--- config.mk ---
export PLATFORM = ihp-sg13g2
export DESIGN_NAME = ser_wide_narrow
export DESIGN_NICKNAME = d
export VERILOG_FILES = /design/src/rtl/ser_wide_narrow.sv
export SDC_FILE = /design/constraint.sdc
export NUM_CORES = 1
export LEC_CHECK = 0
export BUFFER_PORTS_ARGS = -buffer_cell sg13g2_buf_2
export CORE_MARGIN = 20
export CORE_UTILIZATION = 56
export DETAILED_ROUTE_END_ITERATION = 16
export PLACE_DENSITY_LB_ADDON = 0.3
export SYNTH_ARGS = -nofsm -noshare
export SYNTH_HDL_FRONTEND = slang
export SYNTH_SLANG_ARGS = --single-unit
--- constraint.sdc ---
create_clock -name clk_4f -period 2.6 [get_ports clk_4f]
set_input_delay 0.78 -clock clk_4f [delete_from_list [all_inputs] [get_ports clk_4f]]
set_output_delay 0.78 -clock clk_4f [all_outputs]
set_load 0.03 [all_outputs]
--- src/rtl/ser_wide_narrow.sv ---
`default_nettype none
// ============================================================================
// Module   : ser_wide_narrow
// Brief    : Wide-to-narrow lane serializer with ready/valid on both sides.
// Revision : 1.0  initial release
// ============================================================================
module ser_wide_narrow #(
  parameter int IN_W      = 32,
  parameter int OUT_W     = 8,
  parameter bit MSB_FIRST = 1'b1
) (
  input  logic                               clk_4f,
  input  logic                               reset,
  input  logic [IN_W-1:0]                    data_in,
  input  logic [$clog2(IN_W/OUT_W)-1:0]      len_in,
  input  logic                               valid_in,
  output logic                               ready_in,
  output logic [OUT_W-1:0]                   data_out,
  output logic                               valid_out,
  output logic                               last_out,
  input  logic                               ready_out,
  output logic                               busy
);

  localparam int C_LANES = IN_W / OUT_W;
  localparam int C_LW    = $clog2(C_LANES);
  localparam int C_POS0  = MSB_FIRST ? (C_LANES - 1) : 0;

  if ((IN_W % OUT_W) != 0) begin : g_chk_div
    $fatal(1, "ser_wide_narrow: IN_W must be a multiple of OUT_W");
  end
  if ((C_LANES < 2) || ((C_LANES & (C_LANES - 1)) != 0)) begin : g_chk_pow2
    $fatal(1, "ser_wide_narrow: IN_W/OUT_W must be a power of 2 and >= 2");
  end

  typedef enum logic [0:0] {
    S_IDLE = 1'b0,
    S_SEND = 1'b1
  } state_t;

  state_t            r_state, w_state_nxt;
  logic [IN_W-1:0]   r_hold,  w_hold_nxt;
  logic [C_LW-1:0]   r_len,   w_len_nxt;
  logic [C_LW-1:0]   r_idx,   w_idx_nxt;
  logic [OUT_W-1:0]  r_data,  w_data_nxt;
  logic              r_last,  w_last_nxt;

  logic [OUT_W-1:0]  w_hold_lane [C_LANES];
  logic [OUT_W-1:0]  w_first_lane;
  logic [C_LW-1:0]   w_idx_inc;
  logic              w_valid, w_final, w_accept, w_advance;

  // Physical lane position depends on the configured lane order.
  for (genvar gi = 0; gi < C_LANES; gi++) begin : g_lane
    localparam int C_POS = MSB_FIRST ? (C_LANES - 1 - gi) : gi;
    assign w_hold_lane[gi] = r_hold[C_POS*OUT_W +: OUT_W];
  end

  assign w_first_lane = data_in[C_POS0*OUT_W +: OUT_W];
  assign w_idx_inc    = r_idx + 1'b1;
  assign w_valid      = (r_state == S_SEND);
  assign w_final      = w_valid & (r_idx == r_len);
  assign w_advance    = w_valid & ready_out;
  assign ready_in     = reset & (~w_valid | (w_final & ready_out));
  assign w_accept     = valid_in & ready_in;

  assign data_out  = r_data;
  assign valid_out = w_valid;
  assign last_out  = r_last;
  assign busy      = w_valid;

  always_comb begin
    w_state_nxt = r_state;
    w_hold_nxt  = r_hold;
    w_len_nxt   = r_len;
    w_idx_nxt   = r_idx;
    w_data_nxt  = r_data;
    w_last_nxt  = r_last;
    case (r_state)
      S_IDLE: begin
        if (w_accept) begin
          w_state_nxt = S_SEND;
          w_hold_nxt  = data_in;
          w_len_nxt   = len_in;
          w_idx_nxt   = '0;
          w_data_nxt  = w_first_lane;
          w_last_nxt  = (len_in == '0);
        end
      end
      S_SEND: begin
        if (w_advance) begin
          if (!w_final) begin
            w_idx_nxt  = w_idx_inc;
            w_data_nxt = w_hold_lane[w_idx_inc];
            w_last_nxt = (w_idx_inc == r_len);
          end else if (w_accept) begin
            // Back-to-back: reload without leaving SEND, so no bubble lane.
            w_hold_nxt = data_in;
            w_len_nxt  = len_in;
            w_idx_nxt  = '0;
            w_data_nxt = w_first_lane;
            w_last_nxt = (len_in == '0);
          end else begin
            w_state_nxt = S_IDLE;
            w_data_nxt  = '0;
            w_last_nxt  = 1'b0;
          end
        end
      end
      default: w_state_nxt = S_IDLE;
    endcase
  end

  always_ff @(posedge clk_4f) begin
    if (!reset) begin
      r_state <= S_IDLE;
      r_hold  <= '0;
      r_len   <= '0;
      r_idx   <= '0;
      r_data  <= '0;
      r_last  <= 1'b0;
    end else begin
      r_state <= w_state_nxt;
      r_hold  <= w_hold_nxt;
      r_len   <= w_len_nxt;
      r_idx   <= w_idx_nxt;
      r_data  <= w_data_nxt;
      r_last  <= w_last_nxt;
    end
  end

endmodule
`default_nettype wire

==> reports/qor.yml, run 1 <==
htreeDepth: 3
antenna_found_initial: 0
rrSetupSlack_ns: 1.14
rsz0062_at_grt: "no"
start_util_pct: 58.9
synth_cell_types: 23
critPathMostFrequentCell: "buf_2"
pre_cts_slack_ns: 0.507
worstRegToRegCells: 6
hold_depth: 2
path_clk_slew_ns: 0.04
max_slew_margin_pct: 83.6
grt_use_total_pct: 7.62
antenna_cells: 0
fin_worst_skew_ns: 0.00683
tns_ns: 0
vias_per_cell: 6.09
ant_nets: 0
ys.flop_type: "dfrbpq_1"
die_w_um: 135
dpl.hpwl_mm: 7.62
ys_ff_latch: 46
r2r-start: "r_idx[1]$_SDFFE_PN0P_"
synthTopCellsByCount: "nand3_1, dfrbpq_1, o21ai_1, a21o_1, buf_1"
cts_setup_buffers: 0
required_ns: 1.82
die_h_um: 135
setup_viol: 0
grt_first_pass_wirelength_mm: 15.4
tap_cells: 0
critical_path.max_stage_delay_ns: 0.17
path_cells: "buf_2 > nand3_1 > a21oi_1 > buf_2"
ys.warnings.count: 1
hold_start: "data_out[3]$_SDFFE_PN0P_"
yosysSeqAreaShare_pct: 44.6
post-route-min-period_ns: 2.07
hold_path.class: "flop to flop"
num_rows: 24
cp-startpoint: "ready_out"
hold_viol_final: 0
end_kind: "output pin"
finalWirelength_mm: 9.59
clock_path_buffers: 2
metal4_length_um: 395
fin_crit_sh_pct: 79.7
insertion_delay_ns: 0.23
synth.cell_area_sq_um: 5050
finalMaxSlewViolations: 0
cts_tree: "built"
hold_end: "data_out[3]$_SDFFE_PN0P_"
ioPinCount: 50
gr-total-overflow: 0
grt_max_degree: 9
synth_top_area_cell: "dfrbpq_1"
cts_hold_buf: 0
final_core_util_pct: 69.1
layout.nets: 460
synth.area.top_cells: "dfrbpq_1, nand3_1, a21o_1"
crit_path_start_kind: "input pin"
root_buffer: "buf_4"
ir_drop_v: 0.00230
worstSetupPathType: "input pin to output pin"
first_pass_iters: 4
p_leak_uw: 0.194
top_layer_used: "Metal4"
via_count: 2572
clock_sinks: 46
numPortBuffers: 49
die-area_sq_um: 18200
power_density_nw_per_um2: 257
routedWlPerCell_um: 22.7
tightest_slew_ns: 0.411
cp_slowest_cell: "nand3_1"
drv_fanout: 0
grt_pass1_vias: 2572
gp_congestion: 0.490
status: "completed"
max-cap-violations: 0
cp.arrival_ns: 1.29
syn_area_per_cell_sq_um: 16.5
fmax_mhz: 482
cts-buffers-inserted: 9
drc: 0
postCtsResizedCells: 0
drive_gt1_share_pct: 14.5
wl_metal3_mm: 4.41
critPathMaxFanout: 7
coreArea_sq_um: 8580
fin_ws_ns: 0.527
worstReg2RegEnd: "r_hold[23]$_SDFFE_PN0P_"
drt_iter0_markers: 172
area_growth_syn_to_layout_pct: 17.4
synth.most_common_cell: "nand3_1"
synthDominantCellAreaShare_pct: 44.6
routedLengthmetal2_mm: 4.78
synthCells: 306
[power by group]
part,total [uW],internal (uW),switching (uW)
combinational,194,75.3,119
clock,282,130,152
sequential,1050,1020,25.3
total,1520,1220,296
[layout by cell type (no fill, tap or decap)]
cell type and count:
tiehi 46, mux4_1 8, nor2_1 4, buf_1 41, dfrbpq_1 46, a21oi_2 1, a21oi_1 12, o21ai_1 46
nor3_1 2, xnor2_1 2, nand2_1 13, xor2_1 2, and2_1 1, buf_2 49, a22oi_1 1, a221oi_1 10
nand2b_1 2, nor4_1 3, inv_1 17, a21o_1 35, nor3_2 2, nand3_1 70, buf_4 9
[cell type report]
| class | count | area (sq um) |
|---|---|---|
| Clock inverter | 2 | 10.9 |
| Tie cell | 46 | 334 |
| Sequential cell | 46 | 2250 |
| Timing Repair Buffer | 90 | 742 |
| Multi-Input combinational cell | 214 | 2370 |
| Fill cell | 413 | 2650 |
| Clock buffer | 9 | 131 |
| Inverter | 15 | 81.6 |
[sequential cells by signal, summed over array words and instances, names as in the netlist]
signal,cells
r_len,2
data_out,8
r_hold,32
last_out,1
r_idx,2
busy,1
[cell families (layout without fill, tap and decap cells)]
kind of cell / after synthesis / count (layout) / synth area share [%]
buf+inv: 45 / 116 / 8.23
compound gates: 105 / 105 / 22.6
simple gates: 97 / 97 / 17.2
xor+xnor: 4 / 4 / 1.15
flops: 46 / 46 / 44.6
other cells: 1 / 46 / 0.144
mux: 8 / 8 / 6.04
[per-stage QoR]
step / total power [uW] / area (sq um) / instances / hold slack (ns)
2_1_floorplan: 1190 / 5380 / 351 / 0.351
3_3_place_gp: 1240 / 5780 / 411 / 0.287
3_5_place_dp: 1250 / 5780 / 411 / 0.291
4_1_cts: 1530 / 5930 / 422 / 0.306
5_1_grt: 1580 / 5930 / 422 / 0.325
6_report: 1520 / 5930 / 422 / 0.301
[worst max-delay path by stage]
stage	endpoint	slack (ns)	cells after the start
after floorplan	ready_in	0.62	3
after global placement	ready_in	0.58	4
after detailed placement	r_hold[9]$_SDFFE_PN0P_	0.51	9
after CTS	ready_in	0.53	4
after global routing	ready_in	0.49	4
final	ready_in	0.53	4
[metal layers]
layer	up-vias	track usage, %
Metal1	1345	-
Metal2	1149	19.2
Metal3	78	12.2
Metal4	0	0
Metal5	-	0
[critical path: cells and delay by family]
kind / cells / cell delay [ns]
AO/OA/AOI/OAI: 1 / 0.12
AND/OR/NAND/NOR: 1 / 0.17
buffers and inverters: 2 / 0.22
No activity file was read; power rests on OpenSTA's default activity.
==> inputs of run 2 (changes only) <==
Clock period 2.6 ns to 2.06 ns, I/O delays scaled along.
==> run 2 against run 1 <==
  * Power up 26%
  * Die area stayed put
  * Clock-buffer cell count is the same
  * Final cell count decreased by 0.71%
  * Critical endpoint unchanged
  * Largest cell class unchanged
  * Clock skew fell by 0.0019 ns
  * Clock power rose by 26%
  * Sequential power is 26% higher
==> reports/qor.yml, run 2 (synthesis results as in run 1) <==
path_clk_slew_ns: 0.04  # about the same
antenna_cells: 0  # unchanged
totalPowerFinal_uw: 1920  # was 1520 uW
worstRegToRegCells: 6  # unchanged
fmax_mhz: 579
switchingPower_uw: 373  # was 296 uW
dpl.hpwl_mm: 7.81  # was 7.62 mm
fillers: 411  # was 413
cts_hold_buf: 0  # unchanged
largest_register_ffs: 32  # unchanged
clock_sinks: 46  # unchanged
switching_share_pct: 19.4  # was 19.5%
top_register: "r_hold"  # unchanged
tightest_slew_ns: 0.396  # was 0.411 ns
worstReg2RegEnd: "r_hold[22]$_SDFFE_PN0P_"  # was r_hold[23]$_SDFFE_PN0P_
grt_max_degree: 9  # unchanged
vias_per_cell: 6.19  # was 6.09
die_h_um: 135  # unchanged
insertion_delay_ns: 0.23  # about the same
tns_ns: 0  # unchanged
ir_drop_v: 0.00442  # was 0.00230 V
first_pass_iters: 4  # unchanged
hold_end: "data_out[2]$_SDFFE_PN0P_"  # was data_out[3]$_SDFFE_PN0P_
required_ns: 1.44  # was 1.82 ns
gr-total-overflow: 0  # unchanged
grt_first_pass_wirelength_mm: 15.4  # about the same
drc: 0  # unchanged
coreArea_sq_um: 8580  # unchanged
area_growth_syn_to_layout_pct: 17.1  # was 17.4%
cts-buffers-inserted: 9  # unchanged
setup_viol: 0  # unchanged
post-route-min-period_ns: 1.73
seq_power_share_pct: 68.8  # was 68.7%
crit_path_start_kind: "flop"  # was input pin
clock_path_buffers: 2  # unchanged
p_clk_share_pct: 18.4  # was 18.5%
hold_depth: 2  # unchanged
via_count: 2592  # was 2,572
max-cap-violations: 0  # unchanged
seq_area_sq_um: 2250  # unchanged
die_w_um: 135  # unchanged
hold_path.class: "flop to flop"  # unchanged
start_util_pct: 58.9  # unchanged
antenna_found_initial: 0  # unchanged
root_buffer: "buf_4"  # unchanged
ant_nets: 0  # unchanged
drt_iter0_markers: 156  # was 172
cp.arrival_ns: 1.11  # was 1.29 ns
power_density_nw_per_um2: 325  # was 257 nW/um^2
fin_crit_sh_pct: 83.8
cts_setup_buffers: 0  # unchanged
htreeDepth: 3  # unchanged
layout.nets: 457  # was 460
die-area_sq_um: 18200  # unchanged
end_kind: "output pin"  # unchanged
tap_cells: 0  # unchanged
grt_pass1_vias: 2534  # was 2,572
num_rows: 24  # unchanged
layout_commonest_cell: "nand3_1"  # unchanged
finalMaxSlewViolations: 0  # unchanged
drv_fanout: 0  # unchanged
rsz0062_at_grt: "no"  # unchanged
hold_viol_final: 0  # unchanged
p_leak_uw: 0.198  # was 0.194 uW
r2r-start: "r_idx[1]$_SDFFE_PN0P_"  # unchanged
internal-power_uw: 1550  # was 1220 uW
comb_power_share_pct: 12.8  # about the same
routedWlPerCell_um: 23.4  # was 22.7 um
max_slew_margin_pct: 84.2  # was 83.6%
hold_start: "data_out[2]$_SDFFE_PN0P_"  # was data_out[3]$_SDFFE_PN0P_
gp_congestion: 0.489  # was 0.490
drive_gt1_share_pct: 15.5  # was 14.5%
ioPinCount: 50  # unchanged
postCtsResizedCells: 0  # unchanged
multi_input_area_sq_um: 2370  # unchanged
cts_tree: "built"  # unchanged
status: "completed"  # unchanged
finalWirelength_mm: 9.82  # was 9.59 mm
final_cell_mix: "nand3_1, buf_2, o21ai_1, dfrbpq_1, tiehi"  # unchanged
critPathMaxFanout: 8  # was 7
numPortBuffers: 49  # unchanged
grt_use_total_pct: 7.54  # was 7.62%
worstSetupPathType: "flop to output pin"  # was input pin to output pin
rrSetupSlack_ns: 0.60  # was 1.14 ns
fin_worst_skew_ns: 0.00494  # was 0.00683 ns
==> run 2: cell type report <==
type | count | share of cell area [%]
clock buffer | 9 | 2.21
inverter | 15 | 1.38
timing repair buffer | 87 | 12.3
clock inverter | 2 | 0.184
multi-input combinational | 214 | 40.1
tie | 46 | 5.65
sequential | 46 | 38.1
==> run 2: per-layer routing <==
layer / GRT usage [%] / wire length, um
Metal5: 0 / 11
Metal4: 0.158 / 370
Metal3: 11.6 / 4370
Metal2: 19.3 / 5060
==> run 2: power groups by stage <==
stage / registers, uW / clock network [uW] / logic (uW)
6_report: 1320 / 354 / 245
5_1_grt: 1320 / 395 / 270
4_1_cts: 1320 / 363 / 243
3_5_place_dp: 1340 / 0 / 241
3_3_place_gp: 1330 / 0 / 234
2_1_floorplan: 1340 / 0 / 163
==> run 2: how the worst max path moves through the flow <==
stage                               start                      to  depth (start not counted)
floorplan                           reset                ready_in                          3
global placement                ready_out                ready_in                          4
detailed placement                  reset  r_hold[1]$_SDFFE_PN0P_                          8
CTS                 r_idx[0]$_SDFFE_PN0P_                ready_in                          4
global route        r_idx[0]$_SDFFE_PN0P_                ready_in                          4
finish              r_idx[0]$_SDFFE_PN0P_                ready_in                          4
==> run 2: per-stage QoR <==
stage | utilization [%] | area (sq um) | hold WS (ns) | setup WS, ns | instances
final | 68.9 | 5910 | 0.303 | 0.333 | 419
after global placement | 67.2 | 5760 | 0.287 | 0.367 | 407
after CTS | 68.9 | 5910 | 0.307 | 0.316 | 419
after detailed placement | 67.3 | 5770 | 0.293 | 0.298 | 408
after global routing | 68.9 | 5910 | 0.328 | 0.217 | 419
after floorplan | - | 5380 | 0.351 | 0.406 | 351
==> run 2: worst max-delay path, stage by stage (launching register included) <==
cell,delay [ns]
dfrbpq_1,0.28
xnor2_1,0.17
nand3_1,0.19
a21oi_1,0.11
buf_2,0.13
==> inputs of run 3 (changes only) <==
Clock period 2.06 ns to 1.6 ns, I/O delays scaled along.
==> run 3 against run 2 <==
  * Critical path depth unchanged
  * Flip-flop and latch count unchanged
  * Power up 30%
  * Setup slack worse by 0.23 ns
  * Final cell count up 2.6%
  * Clock skew up 0.0032 ns
  * Clock-buffer cell count unchanged
  * Largest power group unchanged
  * Sequential power up 29%
==> reports/qor.yml, run 3 (synthesis results as in run 1) <==
max_slew_margin_pct: 84.1  # was 84.2%
metal2_usage_pct: 20.5  # was 19.3%
grt-busiest-layer: "Metal2"  # unchanged
fmax_mhz: 670
tap_cells: 0  # unchanged
antenna_cells: 0  # unchanged
setup_viol: 0  # unchanged
ant_nets: 0  # unchanged
dpl.hpwl_mm: 8.04  # was 7.81 mm
vias_per_cell: 6.09  # was 6.19
fin_ws_ns: 0.107  # was 0.333 ns
ioPinCount: 50  # unchanged
grt_util_metal4_pct: 0  # was 0.158%
grt_max_degree: 9  # unchanged
final_cell_mix: "nand3_1, buf_2, o21ai_1, tiehi, dfrbpq_1"  # was nand3_1, buf_2, o21ai_1, dfrbpq_1, tiehi
insertion_delay_ns: 0.23  # about the same
numPortBuffers: 49  # unchanged
die_h_um: 135  # unchanged
layout.nets: 468  # was 457
status: "completed"  # unchanged
drc: 0  # unchanged
crit_path_start_kind: "flop"  # unchanged
first_pass_iters: 4  # unchanged
worstSetupPathType: "flop to output pin"  # unchanged
cts_hold_buf: 0  # unchanged
p_clk_share_pct: 18.4  # about the same
antenna_found_initial: 0  # unchanged
via_count: 2619  # was 2,592
required_ns: 1.12  # was 1.44 ns
root_buffer: "buf_4"  # unchanged
switchingPower_uw: 489  # was 373 uW
post-route-min-period_ns: 1.49
drv_fanout: 0  # unchanged
worstReg2RegEnd: "r_hold[17]$_SDFFE_PN0P_"  # was r_hold[22]$_SDFFE_PN0P_
cts-buffers-inserted: 9  # unchanged
cp-startpoint: "r_len[0]$_SDFFE_PN0P_"  # was r_idx[0]$_SDFFE_PN0P_
cp_slowest_cell: "dfrbpq_1"  # unchanged
final_core_util_pct: 70.0  # was 68.9%
drive_gt1_share_pct: 15.8  # was 15.5%
critical_path.max_stage_delay_ns: 0.27  # was 0.28 ns
tns_ns: 0  # unchanged
finalWirelength_mm: 10.1  # was 9.82 mm
grtUsagemetal3_pct: 11.7  # was 11.6%
p_leak_uw: 0.190  # was 0.198 uW
hold_path.class: "flop to flop"  # unchanged
fin_crit_sh_pct: 93.3
grt_first_pass_wirelength_mm: 15.8  # was 15.4 mm
clock_path_buffers: 2  # unchanged
ir_drop_v: 0.00424  # was 0.00442 V
switching_share_pct: 19.7  # was 19.4%
r2r-start: "r_len[0]$_SDFFE_PN0P_"  # was r_idx[1]$_SDFFE_PN0P_
gr-total-overflow: 0  # unchanged
cp.arrival_ns: 1.01  # was 1.11 ns
rrSetupSlack_ns: 0.29  # was 0.60 ns
critPathCapture: "ready_in"  # unchanged
pre_cts_slack_ns: 0.155  # was 0.298 ns
coreArea_sq_um: 8580  # unchanged
gp_congestion: 0.490  # was 0.489
cts_tree: "built"  # unchanged
rsz0062_at_grt: "no"  # unchanged
path_cells: "xnor2_1 > nand3_1 > a21oi_1 > buf_2"  # unchanged
end_kind: "output pin"  # unchanged
drt_iter0_markers: 227  # was 156
fillers: 415  # was 411
hold_viol_final: 0  # unchanged
num_rows: 24  # unchanged
grt_use_total_pct: 7.78  # was 7.54%
tightest_slew_ns: 0.400  # was 0.396 ns
path_clk_slew_ns: 0.04  # about the same
internal-power_uw: 2000  # was 1550 uW
die_w_um: 135  # unchanged
fin_worst_skew_ns: 0.00817  # was 0.00494 ns
htreeDepth: 3  # unchanged
power_density_nw_per_um2: 414  # was 325 nW/um^2
clock_sinks: 46  # unchanged
top_register: "r_hold"  # unchanged
grt_pass1_vias: 2569  # was 2,534
largest_register_ffs: 32  # unchanged
seq_power_share_pct: 68.4  # was 68.8%
finalMaxSlewViolations: 0  # unchanged
worstRegToRegCells: 7  # was 6
layout_commonest_cell: "nand3_1"  # unchanged
start_util_pct: 58.9  # unchanged
comb_power_share_pct: 13.2  # was 12.8%
area_growth_syn_to_layout_pct: 18.9  # was 17.1%
max-cap-violations: 0  # unchanged
routedWlPerCell_um: 23.5  # was 23.4 um
die-area_sq_um: 18200  # unchanged
critPathMaxFanout: 6  # was 8
run 3: changes by cell type in the layout (fill, tap and decap cells not counted):
cell and delta:
buf_4 +1, dfrbpq_1 -1, buf_1 +9, buf_2 +1
dfrbpq_2 +1
run 3: cell type report:
cell class              instances  area, sq um  share of cell area [%]
tie cells                      46          334                    5.56
clock inverters                 2         10.9                   0.181
repair buffers                 98          816                    13.6
clock buffers                   9          131                    2.18
inverters                      15         81.6                    1.36
multi-input cells             214         2370                    39.5
flip-flops and latches         46         2260                    37.6
run 3: worst max-delay path, delay by kind of cell (launching register included):
family,cells,cell delay [ns]
buffers and inverters,1,0.13
AND/OR/NAND/NOR,1,0.13
AO/OA/AOI/OAI,1,0.10
XOR/XNOR,1,0.17
flip-flops,1,0.27
run 3: power groups by stage:
| stage | clock (uW) | sequential (uW) | combinational [uW] |
|---|---|---|---|
| after floorplan | 0 | 1720 | 210 |
| final | 457 | 1700 | 329 |
| after CTS | 473 | 1700 | 323 |
| after global routing | 516 | 1700 | 361 |
| after global placement | 0 | 1720 | 311 |
| after detailed placement | 0 | 1720 | 320 |
run 3: repair_timing:
item / CTS / global route
setup buffers: 1 / 2
endpoints found under the setup margin: 1 / 1
gates resized for setup: 0 / 1
pin swaps: 1 / 2
run 3: stage by stage:
| stage | total power, uW | cell area, sq um | std cells | hold slack (ns) |
|---|---|---|---|---|
| floorplan | 1930 | 5380 | 351 | 0.351 |
| global placement | 2030 | 5840 | 416 | 0.287 |
| detailed placement | 2040 | 5840 | 416 | 0.291 |
| CTS | 2500 | 5990 | 428 | 0.304 |
| global route | 2580 | 6000 | 430 | 0.316 |
| finish | 2490 | 6000 | 430 | 0.299 |
run 3: how the worst min path moves through the flow:
| stage | startpoint | endpoint | slack, ns | cells past startpoint |
|---|---|---|---|---|
| 2_1_floorplan | r_hold[0]$_SDFFE_PN0P_ | r_hold[0]$_SDFFE_PN0P_ | 0.35 | 3 |
| 3_3_place_gp | data_out[5]$_SDFFE_PN0P_ | data_out[5]$_SDFFE_PN0P_ | 0.29 | 2 |
| 3_5_place_dp | data_out[1]$_SDFFE_PN0P_ | data_out[1]$_SDFFE_PN0P_ | 0.29 | 2 |
| 4_1_cts | data_out[1]$_SDFFE_PN0P_ | data_out[1]$_SDFFE_PN0P_ | 0.30 | 2 |
| 5_1_grt | data_out[4]$_SDFFE_PN0P_ | data_out[4]$_SDFFE_PN0P_ | 0.32 | 2 |
| 6_report | data_out[1]$_SDFFE_PN0P_ | data_out[1]$_SDFFE_PN0P_ | 0.30 | 2 |
run 3: per-layer routing:
| layer | wire length (um) | vias up | part of all wire [%] |
|---|---|---|---|
| Metal1 | - | 1368 | - |
| Metal2 | 5190 | 1163 | 51 |
| Metal3 | 4480 | 86 | 44 |
| Metal4 | 415 | 2 | 4.1 |
| Metal5 | 4 | - | 0.040 |
